--- src/rtl/pw_proto_pkg.sv ---
`default_nettype none
// +--------------------------------------------------------------------+
// | pw_proto_pkg                                                       |
// | Password-store byte protocol: command codes, ack bytes, FSM types. |
// | Rev 1.0                                                            |
// +--------------------------------------------------------------------+
package pw_proto_pkg;

   localparam logic [7:0] CMD_GET = 8'h81;
   localparam logic [7:0] CMD_SET = 8'h01;

   // Element 0 is the first ack byte on the wire ("enoD").
   localparam logic [3:0][7:0] ACK_BYTES = {8'h44, 8'h6F, 8'h6E, 8'h65};

   typedef enum logic [2:0] {
      ST_IDLE         = 3'd0,
      ST_SEND_CMD     = 3'd1,
      ST_SEND_IDX     = 3'd2,
      ST_SEND_PAYLOAD = 3'd3,
      ST_RECV_DATA    = 3'd4,
      ST_RECV_ACK     = 3'd5,
      ST_DONE         = 3'd6
   } state_e;

   typedef enum logic {
      OP_GET = 1'b0,
      OP_SET = 1'b1
   } op_e;

endpackage
`default_nettype wire

--- src/rtl/pw_rx_timeout.sv ---
`default_nettype none
// +--------------------------------------------------------------------+
// | pw_rx_timeout                                                      |
// | Idle-cycle counter; expired flags the TIMEOUT_CYCLES-th idle cycle.|
// | Rev 1.0                                                            |
// +--------------------------------------------------------------------+
module pw_rx_timeout #(
   parameter int TIMEOUT_CYCLES = 1000000
) (
   input  logic clk,
   input  logic rst,
   input  logic clear,
   input  logic enable,
   output logic expired
);

   localparam int TW = (TIMEOUT_CYCLES > 1) ? $clog2(TIMEOUT_CYCLES) : 1;

   logic [TW-1:0] count_q;
   logic [TW-1:0] count_d;
   logic          at_limit;

   assign at_limit = (count_q == TW'(TIMEOUT_CYCLES - 1));
   assign expired  = enable && !clear && at_limit;

   always_comb begin
      count_d = count_q;
      if (clear) begin
         count_d = '0;
      end else if (enable && !at_limit) begin
         count_d = count_q + 1'b1;
      end
   end

   always_ff @(posedge clk) begin
      if (rst) begin
         count_q <= '0;
      end else begin
         count_q <= count_d;
      end
   end

endmodule
`default_nettype wire

--- src/rtl/pw_cmd_initiator.sv ---
`default_nettype none
// +--------------------------------------------------------------------+
// | pw_cmd_initiator                                                   |
// | Serialises get/set requests onto UART TX and collects the reply.   |
// | Rev 1.0                                                            |
// +--------------------------------------------------------------------+
module pw_cmd_initiator
   import pw_proto_pkg::*;
#(
   parameter int DATA_WIDTH     = 512,
   parameter int TIMEOUT_CYCLES = 1000000
) (
   input  logic                  clk,
   input  logic                  rst,
   input  logic                  req_valid,
   output logic                  req_ready,
   input  logic                  req_op,
   input  logic [7:0]            req_idx,
   input  logic [DATA_WIDTH-1:0] req_data,
   output logic                  rsp_valid,
   output logic [DATA_WIDTH-1:0] rsp_data,
   output logic                  rsp_err,
   output logic [7:0]            tx_data,
   output logic                  tx_valid,
   input  logic                  tx_ready,
   input  logic [7:0]            rx_data,
   input  logic                  rx_valid,
   output logic                  rx_ready
);

   localparam int NBYTES = DATA_WIDTH / 8;
   localparam int CW     = (NBYTES > 1) ? $clog2(NBYTES) : 1;

   state_e                state_q, state_d;
   op_e                   op_q, op_d;
   logic [7:0]            idx_q, idx_d;
   logic [DATA_WIDTH-1:0] data_q, data_d;
   logic [DATA_WIDTH-1:0] word_q, word_d;
   logic [CW-1:0]         cnt_q, cnt_d;
   logic [1:0]            ack_q, ack_d;
   logic                  err_q, err_d;
   logic                  tx_valid_q, tx_valid_d;
   logic [7:0]            tx_data_q, tx_data_d;
   logic                  rsp_valid_q, rsp_valid_d;
   logic [DATA_WIDTH-1:0] rsp_data_q, rsp_data_d;
   logic                  rsp_err_q, rsp_err_d;

   logic tx_fire;
   logic in_recv;
   logic to_expired;

   assign tx_fire   = tx_valid_q && tx_ready;
   assign in_recv   = (state_q == ST_RECV_DATA) || (state_q == ST_RECV_ACK);
   assign req_ready = (state_q == ST_IDLE) && !rst;
   assign rx_ready  = 1'b1;
   assign tx_valid  = tx_valid_q;
   assign tx_data   = tx_data_q;
   assign rsp_valid = rsp_valid_q;
   assign rsp_data  = rsp_data_q;
   assign rsp_err   = rsp_err_q;

   // Counter is held clear outside the receive states, so entry starts at zero.
   pw_rx_timeout #(
      .TIMEOUT_CYCLES (TIMEOUT_CYCLES)
   ) u_timeout (
      .clk     (clk),
      .rst     (rst),
      .clear   (rx_valid || !in_recv),
      .enable  (in_recv),
      .expired (to_expired)
   );

   always_comb begin
      state_d     = state_q;
      op_d        = op_q;
      idx_d       = idx_q;
      data_d      = data_q;
      word_d      = word_q;
      cnt_d       = cnt_q;
      ack_d       = ack_q;
      err_d       = err_q;
      tx_valid_d  = 1'b0;
      tx_data_d   = tx_data_q;
      rsp_valid_d = 1'b0;
      rsp_data_d  = rsp_data_q;
      rsp_err_d   = rsp_err_q;

      case (state_q)
         ST_IDLE: begin
            if (req_valid) begin
               op_d       = op_e'(req_op);
               idx_d      = req_idx;
               data_d     = req_data;
               word_d     = '0;
               cnt_d      = '0;
               ack_d      = '0;
               err_d      = 1'b0;
               state_d    = ST_SEND_CMD;
               tx_valid_d = 1'b1;
               tx_data_d  = req_op ? CMD_SET : CMD_GET;
            end
         end
         ST_SEND_CMD: begin
            tx_valid_d = 1'b1;
            if (tx_fire) begin
               state_d   = ST_SEND_IDX;
               tx_data_d = idx_q;
            end
         end
         ST_SEND_IDX: begin
            tx_valid_d = 1'b1;
            if (tx_fire) begin
               if (op_q == OP_SET) begin
                  state_d   = ST_SEND_PAYLOAD;
                  tx_data_d = data_q[7:0];
               end else begin
                  state_d    = ST_RECV_DATA;
                  tx_valid_d = 1'b0;
                  tx_data_d  = '0;
               end
            end
         end
         ST_SEND_PAYLOAD: begin
            tx_valid_d = 1'b1;
            if (tx_fire) begin
               data_d = data_q >> 8;
               if (cnt_q == CW'(NBYTES - 1)) begin
                  state_d    = ST_RECV_ACK;
                  cnt_d      = '0;
                  tx_valid_d = 1'b0;
                  tx_data_d  = '0;
               end else begin
                  cnt_d     = cnt_q + 1'b1;
                  tx_data_d = data_d[7:0];
               end
            end
         end
         ST_RECV_DATA: begin
            if (rx_valid) begin
               word_d[8*cnt_q +: 8] = rx_data;
               if (cnt_q == CW'(NBYTES - 1)) begin
                  state_d = ST_DONE;
                  cnt_d   = '0;
               end else begin
                  cnt_d = cnt_q + 1'b1;
               end
            end else if (to_expired) begin
               state_d = ST_DONE;
               err_d   = 1'b1;
            end
         end
         ST_RECV_ACK: begin
            if (rx_valid) begin
               if (rx_data != ACK_BYTES[ack_q]) begin
                  err_d = 1'b1;
               end
               if (ack_q == 2'd3) begin
                  state_d = ST_DONE;
                  ack_d   = '0;
               end else begin
                  ack_d = ack_q + 1'b1;
               end
            end else if (to_expired) begin
               state_d = ST_DONE;
               err_d   = 1'b1;
            end
         end
         ST_DONE: begin
            state_d = ST_IDLE;
         end
         default: begin
            state_d = ST_IDLE;
         end
      endcase

      // DONE always returns to IDLE, so this fires exactly once per response.
      if (state_d == ST_DONE) begin
         rsp_valid_d = 1'b1;
         rsp_err_d   = err_d;
         rsp_data_d  = (op_q == OP_SET) ? '0 : word_d;
      end
   end

   always_ff @(posedge clk) begin
      if (rst) begin
         state_q     <= ST_IDLE;
         op_q        <= OP_GET;
         idx_q       <= '0;
         data_q      <= '0;
         word_q      <= '0;
         cnt_q       <= '0;
         ack_q       <= '0;
         err_q       <= 1'b0;
         tx_valid_q  <= 1'b0;
         tx_data_q   <= '0;
         rsp_valid_q <= 1'b0;
         rsp_data_q  <= '0;
         rsp_err_q   <= 1'b0;
      end else begin
         state_q     <= state_d;
         op_q        <= op_d;
         idx_q       <= idx_d;
         data_q      <= data_d;
         word_q      <= word_d;
         cnt_q       <= cnt_d;
         ack_q       <= ack_d;
         err_q       <= err_d;
         tx_valid_q  <= tx_valid_d;
         tx_data_q   <= tx_data_d;
         rsp_valid_q <= rsp_valid_d;
         rsp_data_q  <= rsp_data_d;
         rsp_err_q   <= rsp_err_d;
      end
   end

endmodule
`default_nettype wire

--- config.mk ---
export PLATFORM = ihp-sg13g2
export DESIGN_NAME = pw_cmd_initiator
export DESIGN_NICKNAME = d
export VERILOG_FILES = /design/src/rtl/pw_proto_pkg.sv /design/src/rtl/pw_rx_timeout.sv /design/src/rtl/pw_cmd_initiator.sv
export SDC_FILE = /design/constraint.sdc
export NUM_CORES = 2
export LEC_CHECK = 0
export BUFFER_PORTS_ARGS = -buffer_cell sg13g2_buf_2
export CORE_AREA = 20 20 678 681
export CTS_BUF_LIST = sg13g2_buf_4
export CTS_CLUSTER_DIAMETER = 150
export CTS_CLUSTER_SIZE = 8
export DETAILED_ROUTE_END_ITERATION = 16
export DIE_AREA = 0 0 698 701
export GPL_TIMING_DRIVEN = 0
export PLACE_DENSITY = 0.56
export SLEW_MARGIN = 20
export SYNTH_ARGS = -nofsm -noshare
export SYNTH_HDL_FRONTEND = slang
export SYNTH_SLANG_ARGS = --single-unit
--- constraint.sdc ---
create_clock -name clk -period 3 [get_ports clk]
set_clock_uncertainty 0.15 [all_clocks]
set_input_delay 0.6 -clock clk [delete_from_list [all_inputs] [get_ports clk]]
set_output_delay 0.6 -clock clk [all_outputs]
set_load 0.02 [all_outputs]
# Yosys cells after proc, flatten, opt, wreduce, memory -nomap -nowiden
# Index checks and enable logic that the tools add are counted.
dict set report totals {
  reg_bits 1588
  latchBits 0
  ram_bits 0
  mem_bits_ro 0
  inputBits 534
  wordCells 111
  memories 0
}
dict set report classes {
  add_sub_neg 4
  n_mul 0
  div_mod_pow 0
  n_lt_le_gt_ge 1
  n_eq_ne 16
  n_shift 2
  muxes 52
  n_bitwise 0
  reduce_logical 22
}
# cell count
set op_table {}
lappend op_table {{$mux W512} 5}
lappend op_table {{$pmux W512 S2} 2}
lappend op_table {{$bwmux W512} 1}
lappend op_table {{$shift A8 B34 Y512 const A} 1}
lappend op_table {{$shiftx A8 B34 Y512} 1}
lappend op_table {{$mux W8} 8}
lappend op_table {{$neg A9 Y34} 1}
lappend op_table {{$mux W3} 11}
lappend op_table {{$pmux W8 S4} 1}
lappend op_table {{$mux W6} 4}
lappend op_table {{$add A20 B1 Y20 const B} 1}
lappend op_table {{$eq A20 B20 Y1 const B} 1}
lappend op_table {{$pmux W3 S6} 1}
lappend op_table {{$pmux W6 S3} 1}
lappend op_table {{$bmux W8 S2} 1}
lappend op_table {{$ne A2 B2 Y1 const B} 6}
lappend op_table {{$mux W1} 11}
lappend op_table {{$eq A3 B3 Y1 const B} 3}
lappend op_table {{$ne A8 B8 Y1} 1}
lappend op_table {{$add A6 B1 Y6 const B} 1}
lappend op_table {{$eq A3 B2 Y1 const B} 2}
lappend op_table {{$eq A6 B6 Y1 const B} 1}
lappend op_table {{$mux W2} 3}
lappend op_table {{$reduce_and A3 Y1} 2}
lappend op_table {{other kinds (18)} 27}

# Depth between registers and ports, before layout
dict set report depth {
  word_depth 12
  mapped_depth 13
}

# By module
# From an unflattened synthesis, not the netlist that was laid out.
dict set report unflattened {
  hier_cells 7096
  hier_area_um2 131382.3
}
# mod instances cells_per_inst area_each_um2
set modules_own_cells {}
lappend modules_own_cells {pw_cmd_initiator 1 6972 129346.5}
lappend modules_own_cells {pw_rx_timeout 1 124 2035.8}

# Least setup slack after synthesis
# Ideal clock, no wire load.
dict set report synth_path {
  path_kind {input-to-output}
  from {input port rst}
  to {output port req_ready}
  t_arrival_ns 1.229
  path_slack_ns 1.021
  path_stages 4
  n_path_buf 3
  path_cell_list {buf_1 buf_1 buf_1 nor3_1}
}
dict set report synth_between {
  elab_chain_len 2
}
# element line
set synth_lines {}
lappend synth_lines {{start, declared} pw_cmd_initiator.sv:14} ;# input logic rst,
lappend synth_lines {{$logic_not A1 Y1} pw_cmd_initiator.sv:54} ;# assign req_ready = (state_q == ST_IDLE) && !rst;
lappend synth_lines {{$logic_and A1 B1 Y1} pw_cmd_initiator.sv:54}
lappend synth_lines {{end, declared} pw_cmd_initiator.sv:16} ;# output logic req_ready,
# Every way passes these cells.

# Worst setup path in the final report
dict set report layout_path {
  from {register state_q[0]}
  to {register rsp_data_q[367], in the netlist rsp_data[367]}
}
dict set report layout_between {
  elab_chain_len 11
  word_cells_on_any_way 26
  classes_between {6 x eq/ne; 13 x mux; 7 x reduce/logical}
}
# element line
set layout_lines {}
lappend layout_lines {{start, declared} pw_cmd_initiator.sv:34} ;# state_e state_q, state_d;
lappend layout_lines {{start signal, assigned} pw_cmd_initiator.sv:200} ;# state_q <= state_d;
lappend layout_lines {{$eq A3 B3 Y1} {pw_cmd_initiator.sv:53, pw_cmd_initiator.sv:88}}
lappend layout_lines {{$logic_or A1 B1 Y1} pw_cmd_initiator.sv:53} ;# assign in_recv = (state_q == ST_RECV_DATA) || (state_q == ST_RECV_ACK);
lappend layout_lines {{$logic_not A1 Y1} pw_cmd_initiator.sv:68} ;# .clear (rx_valid || !in_recv),
lappend layout_lines {{$logic_or A1 B1 Y1} pw_cmd_initiator.sv:68}
lappend layout_lines {{$logic_not A1 Y1} pw_rx_timeout.sv:24} ;# assign expired = enable && !clear && at_limit;
lappend layout_lines {{$logic_and A1 B1 Y1 (2 in series)} pw_rx_timeout.sv:24}
lappend layout_lines {{$mux W3} {pw_cmd_initiator.sv:147, pw_cmd_initiator.sv:163}}
lappend layout_lines {{$mux W3, on equally long branches} {pw_cmd_initiator.sv:153, pw_cmd_initiator.sv:139}}
lappend layout_lines {{$pmux W3 S6} pw_cmd_initiator.sv:88} ;# case (state_q)
lappend layout_lines {{$eq A3 B3 Y1} pw_cmd_initiator.sv:177} ;# if (state_d == ST_DONE) begin
lappend layout_lines {{end signal, assigned} pw_cmd_initiator.sv:211} ;# rsp_data_q <= rsp_data_d;
lappend layout_lines {{end, declared} pw_cmd_initiator.sv:45} ;# logic [DATA_WIDTH-1:0] rsp_data_q, rsp_data_d;
# Several ways; a longest one is shown, not always the timed one.
# A chain may end at the register's enable or synchronous reset.

==> qor.txt <==
Worst slew pin tran: 0.687 ns
Setup repair bufs after CTS: 0
Register area share after synthesis: 60.2%
Yosys reg bits: 1588
Status: finished, violations left
CTS tree: built
Htree depth: 5
Initial DRC count: 3740
Post-synth cell types: 33
Leakage: 17500 nW
Crit start category: flop
Final std cells w/o fill: 10968
Crit share post-route: 94.0%
GR Overflow Total: 0
Combinational share of power: 7.6%
DRC Markers: 0
Worst setup EP type: flop
Final Hold Fails: 0
Hpwl dp: 363000 um
Root Buffer: buf_4
Die area: 0.489 sq mm
Sink Count: 1588
Top cells by area, synth: dfrbpq_1 (60%), nor2_1 (8.9%), mux2_1 (7.3%)
Max Buffers Root-to-Sink: 4
Max-cap viol count: 0
Pin count of the biggest net entering global routing: 17
Clock latency at the later pin of the worst-skew pair: 0.76 ns
# setup viols final: 0
Critical path type: flop to flop
Arrival @ worst endpoint: 3.26 ns
Initial core utilization: 29.9%
Maximum VDD drop: 6.01 mV
P_int: 33.7 mW
Mapped Area: 0.129 sq mm
Std cell rows: 174
Ys Warns: 1
I/O pins: 1059
Final Cell Area: 0.166 sq mm
Drt via density: 5.72
Sw Share: 17.5%
RSZ-0062 raised after global routing: no
Smallest hold slack: 0.137 ns
Post-synth top area share: 60.2%
Layout Nets: 11489
Vias: 62684
Mapped Cells: 7070
Drt pass-1 iters: 5
Std-Cell Core Area: 0.433 sq mm
FILL cells: 27000
Required @ worst endpoint: 3.44 ns
Pins Over Slew Limit: 0
Routed WL: 442000 um
WL/cell: 40.3 um
Tmin final: 2.82 ns
First-pass GRT wire length: 597000 um
Pins over their fanout limit: 1
CTS clk-pin slew, worst paths: 0.06 ns
GP Congestion: 0.608
FF+latch area: 0.0778 sq mm
NetSw: 7.17 mW
Flop pwr share: 72.1%
Buffers on Ports: 1047
Area occupied by multi-input gates: 0.0448 sq mm
Placed cells: 10180
Antenna viol nets, final: 0
Initial antenna violation count: 45
Yosys top cell by area: dfrbpq_1
Syn_area_per_cell: 18.3 sq um
Gr usage total: 11.2%
Relative slew slack: 72.6%
Power Dens Cells: 246 mW/mm^2
Worst Path Max Fanout: 8
Placed cell area: 0.154 sq mm
Die height: 701 um
Hold crit path type: flop to flop
Max Clk Rate: 355 MHz
Violated checks: fanout limit
Area growth syn-to-layout: 28.5%
Die span in x: 698 um
Clock power share: 20.3%
CTS Buf Count: 249
Tap Cells: 0
Vias in the first global route: 64571
Share of layout cells above drive strength 1: 14.8%
==> flip-flops by register name, indices dropped and copies added, names as in the netlist, 2 cells and up <==
register           flops
idx_q                  8
state_q                3
ack_q                  2
cnt_q                  6
data_q               512
u_timeout.count_q     20
tx_data                8
rsp_data             512
word_q               512
==> worst paths after layout <==
path | start | endpoint | slack, ns | depth (start not counted)
worst max-delay path | state_q[0] | rsp_data[367] | 0.18 | 12
worst min-delay path | rsp_data[408] | rsp_data[408] | 0.14 | 2
worst max register to register | state_q[0] | rsp_data[367] | 0.18 | 12
worst min register to register | rsp_data[408] | rsp_data[408] | 0.14 | 2
==> what timing repair did <==
action,in CTS,in global routing
hold buffers,523,1
hold endpoints to repair,525,2
resized for setup,4,9
setup endpoints to repair,10,82
==> layout make-up <==
| class | instances | area share (%) |
|---|---|---|
| Sequential cell | 1588 | 46.8 |
| Multi-Input combinational cell | 4695 | 26.9 |
| Timing Repair Buffer | 2046 | 13.0 |
| Tie cell | 1589 | 6.94 |
| Buffer | 736 | 3.85 |
| Clock buffer | 257 | 2.25 |
| Inverter | 50 | 0.164 |
| Clock inverter | 5 | 0.0273 |
| Antenna cell | 2 | 0.00656 |
==> metal layers <==
metal,global-route usage [%],wire (um),vias to the layer above
Metal1,-,-,31357
Metal3,19.8,213000,1792
Metal5,0.0495,1900,-
Metal4,0.781,18400,153
Metal2,24.6,208000,29382
==> cells in the mapped netlist <==
master,count
nor2b_1,39
or3_1,3
nand2_1,577
nor4_2,4
nand2b_1,15
nor3_1,573
and3_1,15
xor2_1,8
buf_2,223
dfrbpq_1,1588
tiehi,1
a22oi_1,490
nor3_2,1
mux2_1,521
buf_4,69
a21o_1,23
or2_1,8
a21oi_1,63
nand3_1,50
nor2_2,1
nand3b_1,4
o21ai_1,564
buf_1,435
or4_1,7
xnor2_1,15
buf_8,9
nand4_1,10
nor2_1,1589
inv_1,50
a221oi_1,2
and4_1,4
and2_1,88
nor4_1,21
==> cell families after synthesis <==
logic type | synth area share (%)
multiplexers | 7.32
flip-flops | 60.2
buffers and inverters | 5.16
AO/OA/AOI/OAI | 8.77
AND/OR/NAND/NOR | 18.3
XOR/XNOR | 0.258
other | 0.00562
==> critical path, stage by stage, from the launching register on <==
cell and delay (ns):
dfrbpq_1 0.20, buf_4 0.08, buf_1 0.16, nor2_1 0.33, nand2_1 0.17, buf_4 0.12, buf_1 0.17, buf_2 0.14
buf_1 0.22, o21ai_1 0.28, buf_1 0.29, a22oi_1 0.20, o21ai_1 0.13
==> through the flow <==
stage / setup TNS (ns) / worst slack (ns) / utilization [%] / power (mW)
after floorplan: 0 / 1.02 / - / 31.4
after global placement: -5.42 / -0.178 / 34.7 / 32.3
after detailed placement: -64.72 / -0.587 / 35.5 / 32.5
after CTS: 0 / 0.0234 / 38.4 / 40.9
after global routing: 0 / 0.000422 / 38.4 / 42.0
final: 0 / 0.180 / 38.4 / 40.9
==> cell usage in the layout (no fill, tap or decap), drive strengths merged, types with 10 or more instances in the layout <==
| master | count |
|---|---|
| a21oi | 63 |
| buf | 2515 |
| dfrbpq | 1588 |
| nand2b | 15 |
| tiehi | 1589 |
| mux2 | 521 |
| nor2b | 39 |
| nor3 | 574 |
| xnor2 | 15 |
| o21ai | 564 |
| nor4 | 25 |
| nor2 | 1590 |
| dlygate4sd3 | 524 |
| a22oi | 490 |
| nand2 | 577 |
| nand4 | 10 |
| a21o | 23 |
| and2 | 88 |
| nand3 | 50 |
| inv | 55 |
| and3 | 15 |
==> power by group through the flow <==
stage	combinational (mW)	sequential, mW	clock [mW]
floorplan	1.52	29.8	0
global placement	2.38	29.9	0
detailed placement	2.57	30.0	0
CTS	3.06	29.5	8.31
global route	3.44	29.5	9.10
finish	3.13	29.5	8.29
Note: power is estimated with default switching activity, not from simulation.
